`src/rtl/vga_timing_monitor_if.sv`:
```
// Signal bundle between a TinyVGA source (or test harness) and vga_timing_monitor.
interface vga_timing_monitor_if #(
  parameter int unsigned CW = 11
) ();
  logic [7:0]    i_vga_in;
  logic [CW-1:0] i_probe_x;
  logic [CW-1:0] i_probe_y;
  logic          i_err_clr;
  logic [CW-1:0] o_h_total;
  logic [CW-1:0] o_h_sync_len;
  logic [CW-1:0] o_v_total;
  logic [CW-1:0] o_v_sync_len;
  logic          o_locked;
  logic          o_frame_done;
  logic [5:0]    o_probe_rgb;
  logic          o_probe_valid;
  logic          o_err_timing;

  modport master (
    output i_vga_in, i_probe_x, i_probe_y, i_err_clr,
    input  o_h_total, o_h_sync_len, o_v_total, o_v_sync_len, o_locked, o_frame_done,
    input  o_probe_rgb, o_probe_valid, o_err_timing
  );

  modport slave (
    input  i_vga_in, i_probe_x, i_probe_y, i_err_clr,
    output o_h_total, o_h_sync_len, o_v_total, o_v_sync_len, o_locked, o_frame_done,
    output o_probe_rgb, o_probe_valid, o_err_timing
  );
endinterface

```
`src/rtl/vga_timing_monitor.sv`:
```
// Recovers VGA sync timing from the TinyVGA PMOD bus, locks onto a stable frame,
// flags geometry deviations and captures the colour at a programmable probe point.
module vga_timing_monitor #(
  parameter int unsigned CW              = 11,
  parameter bit          SYNC_ACTIVE_LOW = 1'b1
) (
  input logic                 clk,
  input logic                 rst_n,
  vga_timing_monitor_if.slave bus
);
  localparam logic [CW-1:0] CntMax  = '1;
  localparam logic [CW-1:0] CntOne  = CW'(1);
  // Reset the input stage to idle syncs so leaving reset never fakes an edge.
  localparam logic [7:0]    VgaIdle = {SYNC_ACTIVE_LOW, 3'b000, SYNC_ACTIVE_LOW, 3'b000};

  typedef enum logic [1:0] {StSearch, StMeasure, StLocked} state_e;

  function automatic logic [CW-1:0] sat_inc(input logic [CW-1:0] val);
    return (val == CntMax) ? val : val + CntOne;
  endfunction

  state_e        r_state;
  logic [7:0]    r_vga;
  logic          r_hs_prev, r_vs_prev, r_h_seen, r_frame_started;
  logic [CW-1:0] r_hcnt, r_hs_cnt, r_line_cnt, r_vs_cnt;
  logic [CW-1:0] r_h_total, r_h_sync_len, r_v_total, r_v_sync_len;
  logic          r_locked, r_frame_done, r_probe_valid, r_err;
  logic [5:0]    r_probe_rgb;

  logic          w_hs_act, w_vs_act, w_h_edge, w_v_edge, w_hs_fall, w_vs_fall;
  logic          w_h_check, w_mismatch, w_hit;
  logic [CW-1:0] w_meas_h, w_meas_v;
  logic [5:0]    w_rgb;

  assign w_hs_act  = r_vga[7] ^ SYNC_ACTIVE_LOW;
  assign w_vs_act  = r_vga[3] ^ SYNC_ACTIVE_LOW;
  assign w_h_edge  = w_hs_act & ~r_hs_prev;
  assign w_v_edge  = w_vs_act & ~r_vs_prev;
  assign w_hs_fall = ~w_hs_act & r_hs_prev;
  assign w_vs_fall = ~w_vs_act & r_vs_prev;
  assign w_meas_h  = sat_inc(r_hcnt);
  // A line start coincident with vsync still closes the outgoing frame.
  assign w_meas_v  = w_h_edge ? sat_inc(r_line_cnt) : r_line_cnt;
  assign w_h_check = w_h_edge & r_h_seen;
  assign w_mismatch = (r_state == StLocked) &
                      ((w_h_check & (w_meas_h != r_h_total)) |
                       (w_v_edge & (w_meas_v != r_v_total)));
  assign w_hit = (r_state == StLocked) & (r_hcnt == bus.i_probe_x) &
                 (r_line_cnt == bus.i_probe_y);
  assign w_rgb = {r_vga[0], r_vga[4], r_vga[1], r_vga[5], r_vga[2], r_vga[6]};

  always_ff @(posedge clk or negedge rst_n) begin
    if (!rst_n) begin
      r_vga      <= VgaIdle;
      r_hs_prev  <= 1'b0;
      r_vs_prev  <= 1'b0;
      r_h_seen   <= 1'b0;
      r_hcnt     <= '0;
      r_hs_cnt   <= '0;
      r_line_cnt <= '0;
      r_vs_cnt   <= '0;
    end else begin
      r_vga     <= bus.i_vga_in;
      r_hs_prev <= w_hs_act;
      r_vs_prev <= w_vs_act;
      r_hcnt    <= w_h_edge ? '0 : sat_inc(r_hcnt);
      r_hs_cnt  <= w_hs_act ? sat_inc(r_hs_cnt) : '0;
      if (w_h_edge) r_h_seen <= 1'b1;
      if (w_v_edge)      r_line_cnt <= '0;
      else if (w_h_edge) r_line_cnt <= sat_inc(r_line_cnt);
      if (!w_vs_act)     r_vs_cnt <= '0;
      else if (w_v_edge) r_vs_cnt <= w_h_edge ? CntOne : '0;
      else if (w_h_edge) r_vs_cnt <= sat_inc(r_vs_cnt);
    end
  end

  always_ff @(posedge clk or negedge rst_n) begin
    if (!rst_n) begin
      r_state         <= StSearch;
      r_frame_started <= 1'b0;
      r_h_total       <= '0;
      r_h_sync_len    <= '0;
      r_v_total       <= '0;
      r_v_sync_len    <= '0;
      r_locked        <= 1'b0;
      r_frame_done    <= 1'b0;
      r_probe_rgb     <= '0;
      r_probe_valid   <= 1'b0;
      r_err           <= 1'b0;
    end else begin
      r_frame_done  <= 1'b0;
      r_probe_valid <= w_hit;
      if (w_hit) r_probe_rgb <= w_rgb;
      if (w_mismatch)         r_err <= 1'b1;
      else if (bus.i_err_clr) r_err <= 1'b0;

      case (r_state)
        StSearch: begin
          if (w_v_edge) begin
            r_state         <= StMeasure;
            r_frame_started <= 1'b1;
          end
        end
        StMeasure: begin
          if (w_h_check) r_h_total    <= w_meas_h;
          if (w_hs_fall) r_h_sync_len <= r_hs_cnt;
          if (w_vs_fall) r_v_sync_len <= r_vs_cnt;
          // A full frame (v_edge to v_edge) must be observed before locking.
          if (w_v_edge) begin
            if (r_frame_started) begin
              r_v_total <= w_meas_v;
              r_locked  <= 1'b1;
              r_state   <= StLocked;
            end else begin
              r_frame_started <= 1'b1;
            end
          end
        end
        StLocked: begin
          if (w_mismatch) begin
            r_locked        <= 1'b0;
            r_state         <= StMeasure;
            r_frame_started <= w_v_edge;
            if (w_h_check) r_h_total <= w_meas_h;
            if (w_v_edge)  r_v_total <= w_meas_v;
          end else if (w_v_edge) begin
            r_frame_done <= 1'b1;
          end
        end
        default: r_state <= StSearch;
      endcase
    end
  end

  assign bus.o_h_total     = r_h_total;
  assign bus.o_h_sync_len  = r_h_sync_len;
  assign bus.o_v_total     = r_v_total;
  assign bus.o_v_sync_len  = r_v_sync_len;
  assign bus.o_locked      = r_locked;
  assign bus.o_frame_done  = r_frame_done;
  assign bus.o_probe_rgb   = r_probe_rgb;
  assign bus.o_probe_valid = r_probe_valid;
  assign bus.o_err_timing  = r_err;
endmodule

```
`src/flat_wrapper.sv`:
```
// flat-port wrapper written by rule: the top's interface ports become plain ports
module vga_timing_monitor_flat 
#(
  parameter int unsigned CW              = 11,
  parameter bit          SYNC_ACTIVE_LOW = 1'b1
)
  (clk, rst_n, bus_i_vga_in, bus_i_probe_x, bus_i_probe_y, bus_i_err_clr, bus_o_h_total, bus_o_h_sync_len, bus_o_v_total, bus_o_v_sync_len, bus_o_locked, bus_o_frame_done, bus_o_probe_rgb, bus_o_probe_valid, bus_o_err_timing);
  vga_timing_monitor_if #(.CW(CW)) bus_i ();
  input logic clk;
  input logic rst_n;
  input wire logic [$bits(bus_i.i_vga_in)-1:0] bus_i_vga_in;
  input wire logic [$bits(bus_i.i_probe_x)-1:0] bus_i_probe_x;
  input wire logic [$bits(bus_i.i_probe_y)-1:0] bus_i_probe_y;
  input wire logic [$bits(bus_i.i_err_clr)-1:0] bus_i_err_clr;
  output wire logic [$bits(bus_i.o_h_total)-1:0] bus_o_h_total;
  output wire logic [$bits(bus_i.o_h_sync_len)-1:0] bus_o_h_sync_len;
  output wire logic [$bits(bus_i.o_v_total)-1:0] bus_o_v_total;
  output wire logic [$bits(bus_i.o_v_sync_len)-1:0] bus_o_v_sync_len;
  output wire logic [$bits(bus_i.o_locked)-1:0] bus_o_locked;
  output wire logic [$bits(bus_i.o_frame_done)-1:0] bus_o_frame_done;
  output wire logic [$bits(bus_i.o_probe_rgb)-1:0] bus_o_probe_rgb;
  output wire logic [$bits(bus_i.o_probe_valid)-1:0] bus_o_probe_valid;
  output wire logic [$bits(bus_i.o_err_timing)-1:0] bus_o_err_timing;
  assign bus_i.i_vga_in = bus_i_vga_in;
  assign bus_i.i_probe_x = bus_i_probe_x;
  assign bus_i.i_probe_y = bus_i_probe_y;
  assign bus_i.i_err_clr = bus_i_err_clr;
  assign bus_o_h_total = bus_i.o_h_total;
  assign bus_o_h_sync_len = bus_i.o_h_sync_len;
  assign bus_o_v_total = bus_i.o_v_total;
  assign bus_o_v_sync_len = bus_i.o_v_sync_len;
  assign bus_o_locked = bus_i.o_locked;
  assign bus_o_frame_done = bus_i.o_frame_done;
  assign bus_o_probe_rgb = bus_i.o_probe_rgb;
  assign bus_o_probe_valid = bus_i.o_probe_valid;
  assign bus_o_err_timing = bus_i.o_err_timing;
  vga_timing_monitor #(.CW(CW), .SYNC_ACTIVE_LOW(SYNC_ACTIVE_LOW)) u_core (.clk(clk), .rst_n(rst_n), .bus(bus_i));
endmodule
```
`config.mk`:
```
export PLATFORM = asap7
export DESIGN_NAME = vga_timing_monitor_flat
export DESIGN_NICKNAME = d
export VERILOG_FILES = /design/src/rtl/vga_timing_monitor_if.sv /design/src/rtl/vga_timing_monitor.sv /design/src/flat_wrapper.sv
export SDC_FILE = /design/constraint.sdc
export NUM_CORES = 1
export LEC_CHECK = 0
export BUFFER_PORTS_ARGS = -buffer_cell BUFx2_ASAP7_75t_R
export CORE_MARGIN = 1
export CORE_UTILIZATION = 58
export CORNER = TC
export CTS_CLUSTER_DIAMETER = 50
export DETAILED_ROUTE_END_ITERATION = 10
export PLACE_DENSITY_LB_ADDON = 0.2
export SYNTH_ARGS = -nofsm -noshare
export SYNTH_HDL_FRONTEND = slang
export SYNTH_SLANG_ARGS = --single-unit
```
`constraint.sdc`:
```
# times in ps, capacitances in fF
create_clock -name clk -period 1140 [get_ports clk]
set_input_delay 114 -clock clk [delete_from_list [all_inputs] [get_ports clk]]
set_output_delay 114 -clock clk [all_outputs]
set_load 3 [all_outputs]
```
==> run metrics, run 1 <==
most frequent cells in the layout DFFASRHQNx1 (112), TIEHIx1 (112), BUFx2 (86); core area 149 µm²; vias 5721; #FFs+latches synth 112; Achievable Freq 1790 MHz; Final Power 386 µW; Routed WL 1510 µm; Final min period 559 ps; startpoint types flop; clock root cell BUFx4; Worst Max-Slew Pin Slew 244 ps; number of diodes 0; final setup fails 0; placed inst area 99.3 µm²; critical path type flop to flop; IO Pins 87; CTS tree built; post-CTS setup buffer count 0; Cell Rows 45; initial core utilization 0.592; Buffers on Ports 86; power density over the cells 3800 nW/µm²; critical path arrival 610 ps; post_cts resized 0; Tot GR Track Use 0.0920; die width 14.3 µm; TritonRoute pass-1 iters 4; outcome completed; post-route setup TNS 0 ps; GRT overflow 0; Critical Path RT 1191 ps; Crit Path Max Fanout 23; Filler cells 757; hold buffer count at CTS 0; Post-Syn Area 88.2 µm²; max incr delay on CP 115 ps; leakage power 66.0 nW; maximum clock path buffer count 2; CTS sink cnt 112; Slew headroom 0.239; gpl congestion 0.571; maximum vdd drop 972 µV; Nets 794; skew final 5.11 ps; Worst Setup End Kind flop; Hold Crit Class input pin to flop; CP max-delay cell NAND2x1; Syn. warnings 1; synthesis-to-layout area growth 15.0%; most used cell, CP AO31x2; Synth Instances 579; Final Hold Fails 0; largest net degree at the start of global routing 73; TritonCTS Buffers 9; ANT nets after route 0; multi-input combinational cell area 39.8 µm²; drt drc 0; die area 205 µm²; hold_ws 40.6 ps; post-synthesis sequential area ratio 0.481; wire per inst 1.77 µm; Die H 14.3 µm; count of different cell masters after synthesis 38; final period utilization 0.491; Slew Limit Fails 0; initial DRC count 121; post-DP HPWL 1150 µm; Final Core Density 0.681; total of max-cap violations 0; share of layout cells above drive strength 1 0.351; Clk Latency, worst-skew pair 69 ps; Storage cell area 42.5 µm²; H-tree levels 3; CTS clk-pin slew, worst paths 32 ps; vias in the first global route 5243; global-route wire length before repair 2510 µm; Vias/cell 6.68; syn avg cell area 0.152 µm²; fin area 101 µm²; unrepaired setup endpoints after global routing no; critical path cell sequence NAND2x1 > NOR3x1 > AO221x1 > XNOR2x2 > AND5x2 > AO31x2 > AO31x2 > OA21x2
## critical path: cells and delay by family, from the launching register on
kind	cells	cell delay (ps)
flip-flops	1	105
XOR/XNOR	1	35
AND/OR/NAND/NOR	3	207
AO/OA/AOI/OAI	4	180
## where the power goes
group	switching [mW]	internal, mW
clock	0.0392	0.0235
sequential	0.0199	0.130
combinational	0.0860	0.0867
total	0.145	0.240
## state kept, by name (all words and copies together), names as in the netlist, 2 cells and up
signal	count
u_core.bus.o_h_sync_len	11
u_core.bus.o_h_total	11
u_core.bus.o_probe_rgb	6
u_core.bus.o_v_sync_len	11
u_core.bus.o_v_total	11
u_core.r_hcnt	11
u_core.r_hs_cnt	11
u_core.r_line_cnt	11
u_core.r_state	2
u_core.r_vga	8
u_core.r_vs_cnt	11
## through the flow
step,worst slack (ps),instances
6_report,581,856
5_1_grt,569,856
4_1_cts,586,856
3_5_place_dp,593,840
3_3_place_gp,601,840
2_1_floorplan,710,690
## cell type report
class,instances,area share
clock buffers,12,0.0132
clock inverters,4,0.00833
inverters,72,0.0310
multi-input cells,367,0.392
flip-flops and latches,112,0.418
well taps,90,0.0259
tie cells,112,0.0483
repair buffers,87,0.0628
## synth_stat cells (all sizes together)
master | instances | area share
AND2 | 37 | 0.037
AND3 | 18 | 0.018
AND4 | 9 | 0.010
AND5 | 4 | 0.0073
AO21 | 16 | 0.016
AO221 | 2 | 0.0033
AO31 | 4 | 0.011
AO32 | 1 | 0.0013
AOI21 | 6 | 0.0079
AOI22 | 2 | 0.0033
BUF | 27 | 0.031
DFFASRHQN | 112 | 0.48
INV | 72 | 0.036
NAND2 | 73 | 0.072
NOR2 | 8 | 0.0079
NOR3 | 10 | 0.018
OA21 | 58 | 0.067
OA211 | 2 | 0.0026
OA22 | 1 | 0.0017
OA222 | 1 | 0.0020
OA31 | 1 | 0.0025
OAI21 | 11 | 0.015
OAI22 | 1 | 0.0017
OR2 | 11 | 0.011
OR3 | 25 | 0.025
OR4 | 12 | 0.014
OR5 | 5 | 0.0066
TIEHI | 1 | 0.00050
XNOR2 | 24 | 0.044
XOR2 | 25 | 0.045
## per-layer routing
layer,wire length [µm],up-vias,track usage
M7,0,-,0
M6,0,0,0
M5,73,0,0.0385
M4,127,79,0.0211
M3,741,325,0.182
M2,572,3179,0.211
M1,-,2138,-
## worst paths after layout
| check | start | slack (ps) | to | cells past startpoint |
|---|---|---|---|---|
| hold / removal | bus_i_vga_in[2] | 41 | u_core.r_vga[2] | 1 |
| setup reg to reg | u_core.r_vga[7] | 581 | u_core.bus.o_h_total[7] | 8 |
| setup / recovery | u_core.r_vga[7] | 581 | u_core.bus.o_h_total[7] | 8 |
| max in group asynchronous | rst_n | 883 | u_core.r_vga[3] | 2 |
| hold reg to reg | u_core.r_vga[3] | 54 | u_core.r_vs_prev | 0 |
| min in group asynchronous | rst_n | 71 | u_core.bus.o_h_total[7] | 1 |
## cell families (layout without fill, tap and decap cells)
| group | count (synthesis) | after routing | synth area share |
|---|---|---|---|
| and+or+nand+nor | 212 | 212 | 0.227 |
| buffers and inverters | 99 | 175 | 0.0671 |
| DFF | 112 | 112 | 0.481 |
| xor gates and xnor gates | 49 | 49 | 0.0893 |
| AOI/OAI and AO/OA | 106 | 106 | 0.135 |
| other | 1 | 112 | 0.000496 |
No activity file was read; power rests on OpenSTA's default activity.
==> run 2, diff against run 1 <==
clock period = 530 ps   (was 1140 ps; I/O delays follow)
==> run 2 against run 1 <==
  * Clock power is 110% higher
  * Sequential share of layout area down 0.79 points
  * Register-to-register slack got worse by 540 ps
  * Largest cell class unchanged
  * Highest routed layer unchanged
==> run metrics, run 2 (synthesis gave the netlist of run 1 again) <==
outcome completed; Final Power 832 µW; placed inst area 99.9 µm²; maximum clock path buffer count 2; drt drc 0; Slew Limit Fails 0; CTS tree built; H-tree levels 3; Tot GR Track Use 0.0947; maximum vdd drop 2070 µV; Worst Max-Slew Pin Slew 247 ps; Worst Setup End Kind flop; clock root cell BUFx4; fin area 103 µm²; Crit Path Max Fanout 22; Final Core Density 0.694; critical path arrival 543 ps; gpl congestion 0.560; total of max-cap violations 0; post-CTS setup buffer count 0; CTS sink cnt 112; critical path type flop to flop; leakage power 68.3 nW; GRT overflow 0; most frequent cells in the layout DFFASRHQNx1 (112), TIEHIx1 (112), BUFx2 (103); final setup fails 0; global-route wire length before repair 2580 µm; unrepaired setup endpoints after global routing no; Buffers on Ports 86; vias in the first global route 5593; ANT nets after route 0; initial core utilization 0.592; Critical Path RT 581 ps; hold_ws 6.70 ps; Routed WL 1540 µm; Die H 14.3 µm; CTS clk-pin slew, worst paths 33 ps; initial DRC count 100; die width 14.3 µm; synthesis-to-layout area growth 17.3%; share of layout cells above drive strength 1 0.370; Final min period 492 ps; vias 5768; CP max-delay cell DFFASRHQNx1; CP delay by family, top compound AO/OA/AOI/OAI gates; Achievable Freq 2030 MHz; CP Buf/Inv Count 0; post_cts resized 0; Nets 817; Vias/cell 6.56; Cell Rows 45; IO Pins 87; die area 205 µm²; most used cell, CP AO31x2; Final Hold Fails 0; power density over the cells 8050 nW/µm²; max incr delay on CP 90 ps; Clk Latency, worst-skew pair 68 ps; final period utilization 0.929; Hold Crit Class input pin to asynchronous set/reset pin; core area 149 µm²; number of diodes 0; skew final 5.39 ps; post-DP HPWL 1160 µm; critical path cell sequence OR4x2 > OR5x1 > OAI21x1 > XNOR2x2 > OA211x2 > AO31x2 > AO31x2 > NAND2x1 > OA21x2; post-route setup TNS 0 ps; TritonCTS Buffers 9; startpoint types flop; largest net degree at the start of global routing 73; wire per inst 1.76 µm; TritonRoute pass-1 iters 4; Slew headroom 0.229
-- run 2: area by class of cell --
cell class	count	area [µm²]
Multi-Input combinational cell	367	39.8
Fill cell	773	45.5
Clock inverter	5	1.12
Tap cell	90	2.62
Timing Repair Buffer	110	8.19
Sequential cell	112	42.5
Inverter	72	3.15
Clock buffer	11	1.20
Tie cell	112	4.90
-- run 2: final timing paths --
| check | from | end | slack [ps] | cells past startpoint |
|---|---|---|---|---|
| max | u_core.r_line_cnt[3] | u_core.bus.o_h_total[9] | 38 | 9 |
| min | rst_n | u_core.r_hcnt[9] | 7 | 1 |
| max reg2reg | u_core.r_line_cnt[3] | u_core.bus.o_h_total[9] | 38 | 9 |
| min reg2reg | u_core.r_vga[3] | u_core.r_vs_prev | 56 | 0 |
| max in group asynchronous | rst_n | u_core.bus.o_h_sync_len[10] | 394 | 2 |
| min in group clk | bus_i_vga_in[5] | u_core.r_vga[5] | 14 | 3 |
-- run 2: worst register-to-register path: stages, from the launching register on --
cell         delay (ps)
DFFASRHQNx1          90
OR4x2                66
OR5x1                76
OAI21x1              32
XNOR2x2              40
OA211x2              37
AO31x2               27
AO31x2               50
NAND2x1              33
OA21x2               25
-- run 2: per-layer routing --
layer / part of all wire / up-vias / wire, µm / track usage
M5: 0.050 / 0 / 77 / 0.0381
M2: 0.37 / 3143 / 567 / 0.214
M3: 0.50 / 355 / 765 / 0.191
M7: 0 / - / 0 / 0
M4: 0.086 / 85 / 133 / 0.0223
M6: 0 / 0 / 0 / 0
M1: - / 2185 / - / -
-- run 2: what timing repair did --
item / 4_1_cts / 5_1_grt
hold buffers: 17 / 0
endpoints found under the hold margin: 9 / 0
setup endpoints to repair: 0 / 0
-- run 2: through the flow --
step,std cells,setup WS (ps)
detailed placement,846,49.6
floorplan,690,100
global route,879,25.5
global placement,846,56.8
finish,879,37.7
CTS,879,42.4
-- run 2: report_power, final --
group	internal, mW	leakage (nW)	switching [mW]
Sequential	0.280	18.2	0.0422
Clock	0.0472	2.12	0.0865
Combinational	0.189	48.0	0.187
